$ cat config.mk
export PLATFORM = asap7
export DESIGN_NAME = hzu_ctrl
export DESIGN_NICKNAME = d
export VERILOG_FILES = /design/src/rtl/hzu_ctrl.sv
export SDC_FILE = /design/constraint.sdc
export NUM_CORES = 1
export LEC_CHECK = 0
export ABC_AREA = 1
export ABC_CLOCK_PERIOD_IN_PS = 708
export BUFFER_PORTS_ARGS = -buffer_cell BUFx4_ASAP7_75t_R
export CAP_MARGIN = 20
export CORE_ASPECT_RATIO = 1.75
export CORE_MARGIN = 1
export CORE_UTILIZATION = 30
export CORNER = TC
export CTS_CLUSTER_DIAMETER = 30
export DETAILED_ROUTE_END_ITERATION = 8
export GPL_TIMING_DRIVEN = 0
export HOLD_SLACK_MARGIN = 6.0
export PLACE_DENSITY_LB_ADDON = 0.3
export SLEW_MARGIN = 20
export SYNTH_ARGS = -nofsm -noshare
export SYNTH_HDL_FRONTEND = slang
export SYNTH_SLANG_ARGS = --single-unit
$ cat constraint.sdc
# times in ps, capacitances in fF
create_clock -name clk -period 708 [get_ports clk]
set_clock_uncertainty 10 [all_clocks]
set_input_delay 70.8 -clock clk [delete_from_list [all_inputs] [get_ports clk]]
set_output_delay 70.8 -clock clk [all_outputs]
set_load 1 [all_outputs]
$ cat src/rtl/hzu_ctrl.sv
// rtl/hzu_ctrl.sv - pipeline hazard/control unit: stall/flush encode, pending redirect, drain FSM, stall watchdog
// Optional performance counters enabled by defining HZU_PERF_CNT_EN.
module hzu_ctrl #(
  parameter int STAGES = 5,
  parameter int WDOG_W = 8,
  parameter int CNT_W  = 32
) (
  input  logic                      clk,
  input  logic                      rst,
  input  logic [STAGES-1:0]         inst_valid,
  input  logic [STAGES-1:0]         haz_req,
  input  logic                      redirect_req,
  input  logic [$clog2(STAGES)-1:0] redirect_stage,
  input  logic                      drain_req,
  input  logic                      stall_timeout_clr,
  output logic [STAGES-1:0]         stall,
  output logic [STAGES-1:0]         flush,
  output logic [STAGES-1:0]         flush_force,
  output logic                      drain_busy,
  output logic                      drain_done,
  output logic                      stall_timeout,
  output logic [CNT_W-1:0]          perf_stall_cnt,
  output logic [CNT_W-1:0]          perf_flush_cnt
);
  localparam int SW = $clog2(STAGES);

  typedef enum logic [1:0] {ST_IDLE, ST_DRAIN, ST_DONE} drain_st_t;

  drain_st_t         state_q, state_d;
  logic              pend_vld_q, pend_vld_d;
  logic [SW-1:0]     pend_stage_q, pend_stage_d;
  logic [WDOG_W-1:0] wdog_cnt_q, wdog_cnt_d;
  logic              stall_timeout_q, stall_timeout_d;

  logic [STAGES-1:0] haz_stall, haz_flush, drain_stall, drain_flush, stall_all, force_v;
  logic              run, cand_vld, cand_stalled, accept;
  logic [SW-1:0]     cand_stage;
  logic              unused_inst_valid0;

  assign unused_inst_valid0 = inst_valid[0];

  // Stall runs from stage 0 up to the highest hazard; the bubble goes just above it.
  always_comb begin
    haz_stall = '0;
    haz_flush = '0;
    run       = 1'b0;
    for (int j = STAGES - 1; j >= 0; j--) begin
      run          = run | haz_req[j];
      haz_stall[j] = run;
    end
    for (int j = 1; j < STAGES - 1; j++) begin
      haz_flush[j] = haz_stall[j-1] & ~haz_stall[j];
    end
    haz_flush[STAGES-1] = haz_req[STAGES-1] | (haz_stall[STAGES-2] & ~haz_stall[STAGES-1]);
  end

  always_comb begin
    drain_stall = '0;
    drain_flush = '0;
    if (state_q == ST_DRAIN) begin
      drain_stall[0] = 1'b1;
      drain_flush[1] = 1'b1;
    end
    stall_all = haz_stall | drain_stall;
  end

  // Live and pending redirects merge into one candidate; the older (higher) stage wins.
  always_comb begin
    cand_vld   = redirect_req | pend_vld_q;
    cand_stage = redirect_stage;
    if (pend_vld_q && (!redirect_req || (pend_stage_q > redirect_stage))) begin
      cand_stage = pend_stage_q;
    end
    cand_stalled = 1'b0;
    for (int j = 0; j < STAGES; j++) begin
      if (SW'(j) == cand_stage) cand_stalled = stall_all[j];
    end
    accept  = cand_vld & ~cand_stalled;
    force_v = '0;
    for (int j = 0; j < STAGES; j++) begin
      force_v[j] = accept && (SW'(j) < cand_stage);
    end
    pend_vld_d   = cand_vld & cand_stalled;
    pend_stage_d = cand_vld ? cand_stage : pend_stage_q;
  end

  // Timeout sets only on the step into saturation, so a clear sticks while the count stays pinned.
  always_comb begin
    wdog_cnt_d = '0;
    if (stall_all[0]) begin
      wdog_cnt_d = (wdog_cnt_q == '1) ? wdog_cnt_q : wdog_cnt_q + 1'b1;
    end
    stall_timeout_d = stall_timeout_q | ((wdog_cnt_d == '1) && (wdog_cnt_q != '1));
    if (stall_timeout_clr) stall_timeout_d = 1'b0;
  end

  always_comb begin
    state_d = state_q;
    case (state_q)
      ST_IDLE:  if (drain_req) state_d = ST_DRAIN;
      ST_DRAIN: if (inst_valid[STAGES-1:1] == '0) state_d = ST_DONE;
      ST_DONE:  state_d = ST_IDLE;
      default:  state_d = ST_IDLE;
    endcase
  end

  always_ff @(posedge clk or posedge rst) begin
    if (rst) begin
      state_q         <= ST_IDLE;
      pend_vld_q      <= 1'b0;
      pend_stage_q    <= '0;
      wdog_cnt_q      <= '0;
      stall_timeout_q <= 1'b0;
    end else begin
      state_q         <= state_d;
      pend_vld_q      <= pend_vld_d;
      pend_stage_q    <= pend_stage_d;
      wdog_cnt_q      <= wdog_cnt_d;
      stall_timeout_q <= stall_timeout_d;
    end
  end

  assign stall         = stall_all;
  assign flush         = haz_flush | drain_flush | force_v;
  assign flush_force   = force_v;
  assign drain_busy    = (state_q == ST_DRAIN);
  assign drain_done    = (state_q == ST_DONE);
  assign stall_timeout = stall_timeout_q;

`ifdef HZU_PERF_CNT_EN
  logic [CNT_W-1:0] perf_stall_q, perf_stall_d, perf_flush_q, perf_flush_d;

  always_comb begin
    perf_stall_d = perf_stall_q + CNT_W'(stall_all[0]);
    perf_flush_d = perf_flush_q + CNT_W'(|force_v);
  end

  always_ff @(posedge clk or posedge rst) begin
    if (rst) begin
      perf_stall_q <= '0;
      perf_flush_q <= '0;
    end else begin
      perf_stall_q <= perf_stall_d;
      perf_flush_q <= perf_flush_d;
    end
  end

  assign perf_stall_cnt = perf_stall_q;
  assign perf_flush_cnt = perf_flush_q;
`else
  assign perf_stall_cnt = '0;
  assign perf_flush_cnt = '0;
`endif
endmodule

==> results.sh, run 1 <==
export IMPL_outcome="finished clean"
export IMPL_path_cells="NOR2x1, NOR2x1, OAI21x1, NAND2x2, INVx2, OAI21x1, NOR2x1, NAND3x1, NAND3x2, NOR2x1, BUFx2, BUFx4"
export IMPL_clk_latency_ps=50
export IMPL_ioPinCount=100
export IMPL_cpMaxStageDelayCell="DFFASRHQNx1"
export IMPL_cts_root_buf="BUFx4"
export IMPL_maxSlewHeadroom=0.602
export IMPL_powerDensity_nw_per_um2=6120
export IMPL_synth_seq_cells=15
export IMPL_rows=42
export IMPL_comb_power_share=0.651
export IMPL_dpl_cell_area_um2=32.4
export IMPL_wirelength_um=453
export IMPL_drive_gt1_frac=0.398
export IMPL_cp_startpoint="pend_stage_q[0]$_DFFE_PP0P_"
export IMPL_cpPeakStageDelay_ps=81
export IMPL_route_detailed_drc=0
export IMPL_grt_pass1_wl_um=740
export IMPL_synth_top_area_cell="DFFASRHQNx1"
export IMPL_crit_top_cell="NOR2x1"
export IMPL_netlist_area_um2=23.3
export IMPL_swShare=0.448
export IMPL_regToRegSetupSlack_ps=370
export IMPL_cts_setup_buffers=0
export IMPL_crit_path_end_kind="output pin"
export IMPL_layout_common_cells="68 x BUFx2, 64 x TIELOx1, 35 x BUFx4"
export IMPL_start_kind="register"
export IMPL_overflow=0
export IMPL_grt_pass1_vias=1803
export IMPL_p_int_uw=111
export IMPL_hold_violations=0
export IMPL_seq_power_share=0.264
export IMPL_r2r_start="wdog_cnt_q[1]$_DFF_PP0_"
export IMPL_critical_path_top_delay_family="simple AND/OR/NAND/NOR gates"
export IMPL_synth_yosys_warnings=1
export IMPL_grt_setup_unrepaired="no"
export IMPL_peakVddDrop_uv=1120
export IMPL_cts_inserted_buffers=3
export IMPL_cts_buffer_depth=2
export IMPL_synth_top_area_frac=0.244
export IMPL_slew_violations=0
export IMPL_cp_required_ps=627
export IMPL_final_nets=346
export IMPL_wirelength_m2_um=128
export IMPL_path_clk_slew_ps=19
export IMPL_cts_hold_buffers=0
export IMPL_dr_max_layer_used="M5"
export IMPL_viasPerCell=4.25
export IMPL_vias=1745
export IMPL_setup_violations=0
export IMPL_avgRoutedWirePerCell_um=1.10
export IMPL_final_area_um2=32.8
export IMPL_period_needed_ps=502
export IMPL_worstMarginPinSlew_ps=127
export IMPL_max_freq_ghz=1.99
export IMPL_final_common_cell="BUFx2"
export IMPL_dp_final_hpwl_um=418
export IMPL_holdWs_ps=23.1
export IMPL_port_buffers=32
export IMPL_power_switching_uw=89.9
export IMPL_setup_tns_ps=0
export IMPL_cts_sinks=15
export IMPL_max_cap_violations=0
export IMPL_multi_input_area_um2=11.0
export IMPL_wl_m4_um=49
export IMPL_power_total_uw=201
export IMPL_drt_first_pass_iters=3
export IMPL_ctsResizeCount=0
export IMPL_critPathKind="register to output pin"
export IMPL_cts_tree="built"
export IMPL_track_usage=0.0473
export IMPL_path_max_fanout=9
export IMPL_fin_crit_sh=0.709
export IMPL_syn_area_per_cell_um2=0.109
export IMPL_die_area_um2=118
export IMPL_initial_core_util=0.312
export IMPL_area_sequential_um2=5.69
export IMPL_htreeDepth=1
export IMPL_seq_area_frac_synth=0.244
export IMPL_cp_num_buf_inv=3
export IMPL_routed_wl_m3_um=227
export IMPL_cp_arrival_ps=421
export IMPL_hp_class="input pin to register"
export IMPL_syn_inst=214
export IMPL_final_antenna_net_count=0
export IMPL_first_iter_violations=14
export IMPL_core_um2=74.7
export IMPL_grt_start_max_net_pins=16
export IMPL_p_clk_frac=0.085
export IMPL_hold_start="stall_timeout_clr"
export IMPL_die_w_um=8.67
export IMPL_synthDistinctLibCells=27
export IMPL_areaGrowthSynthToFinish_pct=40.5
export IMPL_leakage_nw=26.1
export IMPL_ys_top_cells_by_area="DFFASRHQNx1 24%, BUFx2 21%, NAND2x1 6.7%"
export IMPL_die_h_um=13.7
export IMPL_n_fill_cell=434
export IMPL_num_antenna_cells=0
export IMPL_routabilityCongestion=0.513
==> path summary, 6_finish.rpt <==
path / depth (start not counted) / endpoint
setup / recovery: 12 / flush_force[0]
hold / removal: 2 / stall_timeout$_DFF_PP0_
setup reg to reg: 11 / stall_timeout$_DFF_PP0_
hold reg to reg: 1 / stall_timeout$_DFF_PP0_
max in group asynchronous: 2 / pend_stage_q[1]$_DFFE_PP0P_
min in group asynchronous: 2 / wdog_cnt_q[2]$_DFF_PP0_
==> synthesized netlist by cell type <==
| cell | number |
|---|---|
| OA21x2 | 7 |
| NAND3x2 | 1 |
| NAND2x2 | 2 |
| NAND2x1 | 18 |
| INVx1 | 22 |
| OAI22x1 | 1 |
| TIELOx1 | 1 |
| AOI21x1 | 13 |
| AO21x1 | 6 |
| DFFASRHQNx1 | 15 |
| NOR2x1 | 18 |
| NOR2x2 | 4 |
| TIEHIx1 | 1 |
| OR3x1 | 4 |
| INVx2 | 2 |
| AND2x2 | 3 |
| XOR2x2 | 2 |
| AND3x1 | 1 |
| BUFx2 | 67 |
| BUFx4f | 1 |
| NAND3x1 | 6 |
| AOI22x1 | 2 |
| OR2x2 | 1 |
| NOR3x1 | 1 |
| BUFx6f | 2 |
| OAI21x1 | 11 |
| BUFx3 | 2 |
==> registers in the layout, summed over array words and instances, names as in the netlist <==
| name | count |
|---|---|
| stall_timeout | 1 |
| wdog_cnt_q | 8 |
| pend_vld_q | 1 |
| pend_stage_q | 3 |
| state_q | 2 |
==> kinds of logic (layout without fill, tap and decap cells) <==
family | after synthesis | in the layout | synth area share
buf+inv | 96 | 132 | 0.280
other cells | 2 | 79 | 0.00375
xor+xnor | 2 | 2 | 0.0137
flops | 15 | 15 | 0.244
compound gates | 40 | 40 | 0.192
simple gates | 59 | 59 | 0.267
==> through the flow <==
step,util,std cells,worst slack (ps)
floorplan,-,291,292
global placement,0.434,407,246
detailed placement,0.434,407,245
CTS,0.439,411,200
global route,0.439,411,182
finish,0.439,411,206
==> power by group through the flow <==
stage	registers, mW	logic, mW	clock network, mW
global placement	0.0537	0.131	0
finish	0.0530	0.131	0.0171
floorplan	0.0525	0.105	0
CTS	0.0532	0.132	0.0173
global route	0.0539	0.139	0.0180
detailed placement	0.0537	0.132	0
==> layer usage <==
layer  up-vias  track usage
M2         819       0.0767
M7           -            0
M6           0            0
M3         123        0.105
M5           0       0.0268
M1         745            -
M4          58       0.0219
==> layout make-up <==
cell class | count | share of cell area
Timing Repair Buffer | 32 | 0.0996
Multi-Input combinational cell | 101 | 0.336
Tie cell | 79 | 0.105
Tap cell | 84 | 0.0747
Inverter | 24 | 0.0329
Sequential cell | 15 | 0.173
Clock buffer | 4 | 0.0116
Buffer | 72 | 0.167
(Power assumes the default switching activity.)
==> inputs of run 2 (changes only) <==
--- a/config.mk
+++ b/config.mk
@@ -6,7 +6,7 @@
 export NUM_CORES = 1
 export LEC_CHECK = 0
 export ABC_AREA = 1
-export ABC_CLOCK_PERIOD_IN_PS = 708
+export ABC_CLOCK_PERIOD_IN_PS = 515
 export BUFFER_PORTS_ARGS = -buffer_cell BUFx4_ASAP7_75t_R
 export CAP_MARGIN = 20
 export CORE_ASPECT_RATIO = 1.75
==> constraint.sdc (replaced) <==
# times in ps, capacitances in fF
create_clock -name clk -period 515 [get_ports clk]
set_clock_uncertainty 10 [all_clocks]
set_input_delay 51.5 -clock clk [delete_from_list [all_inputs] [get_ports clk]]
set_output_delay 51.5 -clock clk [all_outputs]
set_load 1 [all_outputs]
==> results.sh, run 2 (synthesis gave the netlist of run 1 again) <==
export IMPL_port_buffers=32
export IMPL_clk_latency_ps=50
export IMPL_die_h_um=13.7
export IMPL_grtUsagem2=0.0767
export IMPL_max_freq_ghz=2.07
export IMPL_drt_first_pass_iters=2
export IMPL_wirelength_m2_um=130
export IMPL_p_int_uw=153
export IMPL_wl_m4_um=47
export IMPL_hold_start="stall_timeout_clr"
export IMPL_cts_inserted_buffers=3
export IMPL_ioPinCount=100
export IMPL_final_antenna_net_count=0
export IMPL_ctsResizeCount=0
export IMPL_drive_gt1_frac=0.399
export IMPL_crit_path_end_kind="output pin"
export IMPL_track_usage=0.0473
export IMPL_regMostFlops="wdog_cnt_q"
export IMPL_grt_setup_unrepaired="no"
export IMPL_grt_busiest_layer="M3"
export IMPL_cts_tree="built"
export IMPL_swShare=0.448
export IMPL_slew_violations=0
export IMPL_regToRegSetupSlack_ps=178
export IMPL_r2r_end="stall_timeout$_DFF_PP0_"
export IMPL_first_iter_violations=14
export IMPL_cts_sinks=15
export IMPL_cts_buffer_depth=2
export IMPL_hp_class="input pin to register"
export IMPL_start_kind="register"
export IMPL_rows=42
export IMPL_die_area_um2=118
export IMPL_cp_arrival_ps=422
export IMPL_worstMarginPinSlew_ps=127
export IMPL_core_um2=74.7
export IMPL_htreeDepth=1
export IMPL_power_switching_uw=124
export IMPL_reg_top3="wdog_cnt_q: 8 flops, pend_stage_q: 3 flops, state_q: 2 flops"
export IMPL_powerDensity_nw_per_um2=8400
export IMPL_num_antenna_cells=0
export IMPL_seq_power_share=0.264
export IMPL_grt_start_max_net_pins=16
export IMPL_path_max_fanout=9
export IMPL_hold_depth=3
export IMPL_power_total_uw=276
export IMPL_final_nets=347
export IMPL_layout_common_cells="69 x BUFx2, 64 x TIELOx1, 35 x BUFx4"
export IMPL_route_detailed_drc=0
export IMPL_peakVddDrop_uv=1540
export IMPL_path_clk_slew_ps=19
export IMPL_routabilityCongestion=0.513
export IMPL_avgRoutedWirePerCell_um=1.10
export IMPL_outcome="finished clean"
export IMPL_grt_pass1_vias=1803
export IMPL_hold_violations=0
export IMPL_routed_wl_m3_um=228
export IMPL_cts_root_buf="BUFx4"
export IMPL_max_cap_violations=0
export IMPL_p_clk_frac=0.085
export IMPL_comb_power_share=0.651
export IMPL_setup_violations=0
export IMPL_largest_reg_flops=8
export IMPL_viasPerCell=4.26
export IMPL_critPathKind="register to output pin"
export IMPL_period_needed_ps=484
export IMPL_use_m3=0.105
export IMPL_final_common_cell="BUFx2"
export IMPL_r2r_start="wdog_cnt_q[1]$_DFF_PP0_"
export IMPL_r2r_cells=11
export IMPL_wirelength_um=454
export IMPL_gr_usage_m4=0.0219
export IMPL_vias=1757
export IMPL_overflow=0
export IMPL_grt_pass1_wl_um=740
export IMPL_fin_crit_sh=0.939
export IMPL_leakage_nw=26.1
export IMPL_areaGrowthSynthToFinish_pct=40.8
export IMPL_die_w_um=8.67
export IMPL_cp_required_ps=454
export IMPL_setup_tns_ps=0
export IMPL_holdPathEnd="stall_timeout$_DFF_PP0_"
export IMPL_initial_core_util=0.312
export IMPL_maxSlewHeadroom=0.602
export IMPL_dp_final_hpwl_um=418
run 2: changes by cell type in the layout (fill, tap and decap cells not counted), sizes merged:
cell,change
BUF,+1
run 2: timing repair:
action | 4_1_cts | 5_1_grt
hold endpoints to repair | 1 | 0
setup buffers | 0 | 0
hold buffers | 1 | 0
setup endpoints to repair | 0 | 0
run 2: worst max-delay path, cell delays in order (launching register included):
cell and delay (ps):
DFFASRHQNx1 81, NOR2x1 21, NOR2x1 13, OAI21x1 41
NAND3x1 24, NAND2x2 24, INVx1 16, NAND2x1 17
NAND3x1 20, NAND3x2 42, NOR2x1 21, BUFx2 23
BUFx4 25
run 2: metrics by stage:
step | worst slack (ps) | cell area, µm² | cells | hold WS, ps | utilization
floorplan | 128 | 26.7 | 291 | 36.1 | -
global placement | 84.0 | 32.4 | 407 | 48.1 | 0.434
detailed placement | 83.4 | 32.4 | 407 | 49.7 | 0.434
CTS | 26.1 | 32.9 | 412 | 18.6 | 0.440
global route | 8.41 | 32.9 | 412 | 18.5 | 0.440
finish | 31.4 | 32.9 | 412 | 18.7 | 0.440
run 2: power by group through the flow:
stage,combinational [mW],clock (mW),sequential [mW]
floorplan,0.144,0,0.0722
global placement,0.180,0,0.0739
global route,0.191,0.0248,0.0741
CTS,0.182,0.0238,0.0731
detailed placement,0.181,0,0.0739
finish,0.180,0.0235,0.0729
run 2: how the worst max path moves through the flow:
stage                                     start              to  slack, ps  depth (start not counted)
floorplan           pend_stage_q[2]$_DFFE_PP0P_  flush_force[0]        128                         12
global placement    pend_stage_q[0]$_DFFE_PP0P_  flush_force[0]         84                         12
detailed placement  pend_stage_q[0]$_DFFE_PP0P_  flush_force[0]         83                         12
CTS                 pend_stage_q[0]$_DFFE_PP0P_  flush_force[0]         26                         12
global route        pend_stage_q[0]$_DFFE_PP0P_  flush_force[0]          8                         12
finish              pend_stage_q[0]$_DFFE_PP0P_  flush_force[0]         31                         12
run 2: area by class of cell:
class | instances | area [µm²]
Clock buffer | 4 | 0.379
Sequential cell | 15 | 5.69
Fill cell | 434 | 41.8
Tie cell | 79 | 3.46
Buffer | 72 | 5.47
Multi-Input combinational cell | 101 | 11.0
Timing Repair Buffer | 33 | 3.34
Inverter | 24 | 1.08
Tap cell | 84 | 2.45
run 2: routing by layer:
layer	vias up	part of all wire
M3	119	0.50
M4	58	0.10
M2	833	0.29
M7	-	0
M6	0	0
M5	0	0.11
M1	747	-
==> inputs of run 3 (changes only) <==
==> constraint.sdc (replaced) <==
# times in ps, capacitances in fF
create_clock -name clk -period 515 [get_ports clk]
set_clock_uncertainty 10 [all_clocks]
set_input_delay 154.5 -clock clk [delete_from_list [all_inputs] [get_ports clk]]
set_output_delay 154.5 -clock clk [all_outputs]
set_load 1 [all_outputs]
==> results.sh, run 3 (synthesis gave the netlist of run 1 again) <==
export IMPL_setup_violations=10
export IMPL_dp_final_hpwl_um=411
export IMPL_initial_core_util=0.312
export IMPL_p_clk_frac=0.077
export IMPL_max_cap_violations=0
export IMPL_seq_power_share=0.238
export IMPL_path_max_fanout=6
export IMPL_routed_wl_m3_um=247
export IMPL_areaGrowthSynthToFinish_pct=52.1
export IMPL_period_needed_ps=582
export IMPL_powerDensity_nw_per_um2=8640
export IMPL_grt_pass1_wl_um=758
export IMPL_hp_class="register to register"
export IMPL_rows=42
export IMPL_worst_slack_ps=-67.0
export IMPL_worstMarginPinSlew_ps=131
export IMPL_outcome="complete, but fails checks"
export IMPL_path_cells="BUFx12f, NOR2x2, NOR2x1, OAI21x1, BUFx3, NAND3x2, NAND2x2, NAND2x1, NOR2x1, NOR2x2, NAND3x2, BUFx6f, NOR2x1, BUFx4f"
export IMPL_reg_top3="wdog_cnt_q: 8 flops, pend_stage_q: 3 flops, state_q: 2 flops"
export IMPL_p_int_uw=172
export IMPL_cpPeakStageDelay_ps=34
export IMPL_comb_power_share=0.684
export IMPL_regMostFlops="wdog_cnt_q"
export IMPL_cts_sinks=15
export IMPL_port_buffers=32
export IMPL_final_antenna_net_count=0
export IMPL_grt_start_max_net_pins=16
export IMPL_critPathKind="input pin to output pin"
export IMPL_avgRoutedWirePerCell_um=1.14
export IMPL_htreeDepth=1
export IMPL_routabilityCongestion=0.527
export IMPL_cp_num_buf_inv=4
export IMPL_max_freq_ghz=1.72
export IMPL_ioPinCount=100
export IMPL_wirelength_m2_um=131
export IMPL_pre_cts_slack_ps=-117
export IMPL_cpMaxStageDelayCell="OAI21x1"
export IMPL_largest_reg_flops=8
export IMPL_cp_required_ps=351
export IMPL_crit_path_end_kind="output pin"
export IMPL_slew_violations=0
export IMPL_die_h_um=13.7
export IMPL_vias=1788
export IMPL_power_total_uw=307
export IMPL_dr_max_layer_used="M5"
export IMPL_track_usage=0.0498
export IMPL_drive_gt1_frac=0.440
export IMPL_die_w_um=8.67
export IMPL_clk_latency_ps=50
export IMPL_power_switching_uw=135
export IMPL_die_area_um2=118
export IMPL_peakVddDrop_uv=1470
export IMPL_hold_violations=0
export IMPL_num_antenna_cells=0
export IMPL_drt_first_pass_iters=2
export IMPL_maxSlewHeadroom=0.589
export IMPL_first_iter_violations=1
export IMPL_layout_common_cells="67 x BUFx2, 64 x TIELOx1, 23 x BUFx4"
export IMPL_core_um2=74.7
export IMPL_holdWs_ps=47.4
export IMPL_cts_inserted_buffers=3
export IMPL_overflow=0
export IMPL_swShare=0.440
export IMPL_critical_path_top_delay_family="simple AND/OR/NAND/NOR gates"
export IMPL_cts_tree="built"
export IMPL_grt_setup_unrepaired="yes"
export IMPL_final_common_cell="BUFx2"
export IMPL_wirelength_um=483
export IMPL_cts_buffer_depth=2
export IMPL_violations="negative setup slack"
export IMPL_grt_pass1_vias=1760
export IMPL_cts_root_buf="BUFx4"
export IMPL_final_nets=360
export IMPL_cp_arrival_ps=417
export IMPL_start_kind="input pin"
export IMPL_route_detailed_drc=0
export IMPL_leakage_nw=29.9
export IMPL_fin_crit_sh=1.13
export IMPL_path_clk_slew_ps=19
export IMPL_viasPerCell=4.21
export IMPL_wl_m4_um=46
export IMPL_crit_top_cell="NOR2x1"
==> run 3: cell types whose count changed in the layout (fill, tap and decap cells not counted) <==
cell     previous run  this run
BUFx4f              1         8
BUFx12f             0         4
NAND2x1            18        17
BUFx3               2        14
BUFx4              35        23
NAND3x1             6         4
NOR2x2              4         7
NAND2x2             2         3
NOR2x1             18        15
NAND3x2             1         3
BUFx2              69        67
BUFx6f              2         6
==> run 3: worst reg2reg max path: cells and delay by family (launching register included) <==
kind | cells | stage delay, ps
AO/OA/AOI/OAI | 2 | 49
flip-flops | 1 | 73
AND/OR/NAND/NOR | 9 | 204
==> run 3: metal layers <==
layer	vias up	track usage
M7	-	0
M6	0	0
M4	67	0.0223
M1	771	-
M2	838	0.0757
M3	112	0.110
M5	0	0.0355
==> run 3: per-stage QoR <==
step | utilization | cells | cell area (µm²) | setup TNS [ps]
6_report | 0.475 | 425 | 35.5 | -631
5_1_grt | 0.475 | 425 | 35.5 | -758
4_1_cts | 0.475 | 425 | 35.5 | -657
3_5_place_dp | 0.438 | 407 | 32.7 | -982
3_3_place_gp | 0.438 | 407 | 32.7 | -981
2_1_floorplan | - | 291 | 27.0 | -403
==> run 3: path summary, 6_finish.rpt <==
| kind | start | to | slack [ps] | cells after the start |
|---|---|---|---|---|
| setup / recovery | redirect_stage[0] | flush_force[4] | -67 | 14 |
| hold / removal | stall_timeout$_DFF_PP0_ | stall_timeout$_DFF_PP0_ | 47 | 1 |
| setup reg to reg | wdog_cnt_q[1]$_DFF_PP0_ | stall_timeout$_DFF_PP0_ | 176 | 11 |
| hold reg to reg | stall_timeout$_DFF_PP0_ | stall_timeout$_DFF_PP0_ | 47 | 1 |
| max in group asynchronous | rst | state_q[0]$_DFFE_PP0P_ | 339 | 2 |
| min in group asynchronous | rst | wdog_cnt_q[5]$_DFF_PP0_ | 129 | 2 |
==> run 3: power groups by stage <==
stage	clock network [mW]	logic [mW]	registers [mW]
after floorplan	0	0.146	0.0722
after global placement	0	0.183	0.0736
after detailed placement	0	0.183	0.0738
after CTS	0.0242	0.211	0.0733
after global routing	0.0254	0.220	0.0743
final	0.0237	0.210	0.0731
==> run 3: timing repair <==
action / CTS / global route
setup buffers: 14 / 0
hold endpoints to repair: 0 / 0
pin swaps: 15 / 6
endpoints found under the setup margin: 11 / 10
hold buffers: 0 / 0
gates resized for setup: 25 / 0
==> run 3: area by class of cell <==
| type | instances | area (µm²) |
|---|---|---|
| sequential | 15 | 5.69 |
| buffer | 72 | 5.80 |
| fill | 424 | 39.2 |
| inverter | 24 | 1.08 |
| multi-input combinational | 101 | 11.5 |
| tap | 84 | 2.45 |
| tie | 79 | 3.46 |
| timing repair buffer | 46 | 5.13 |
| clock buffer | 4 | 0.379 |
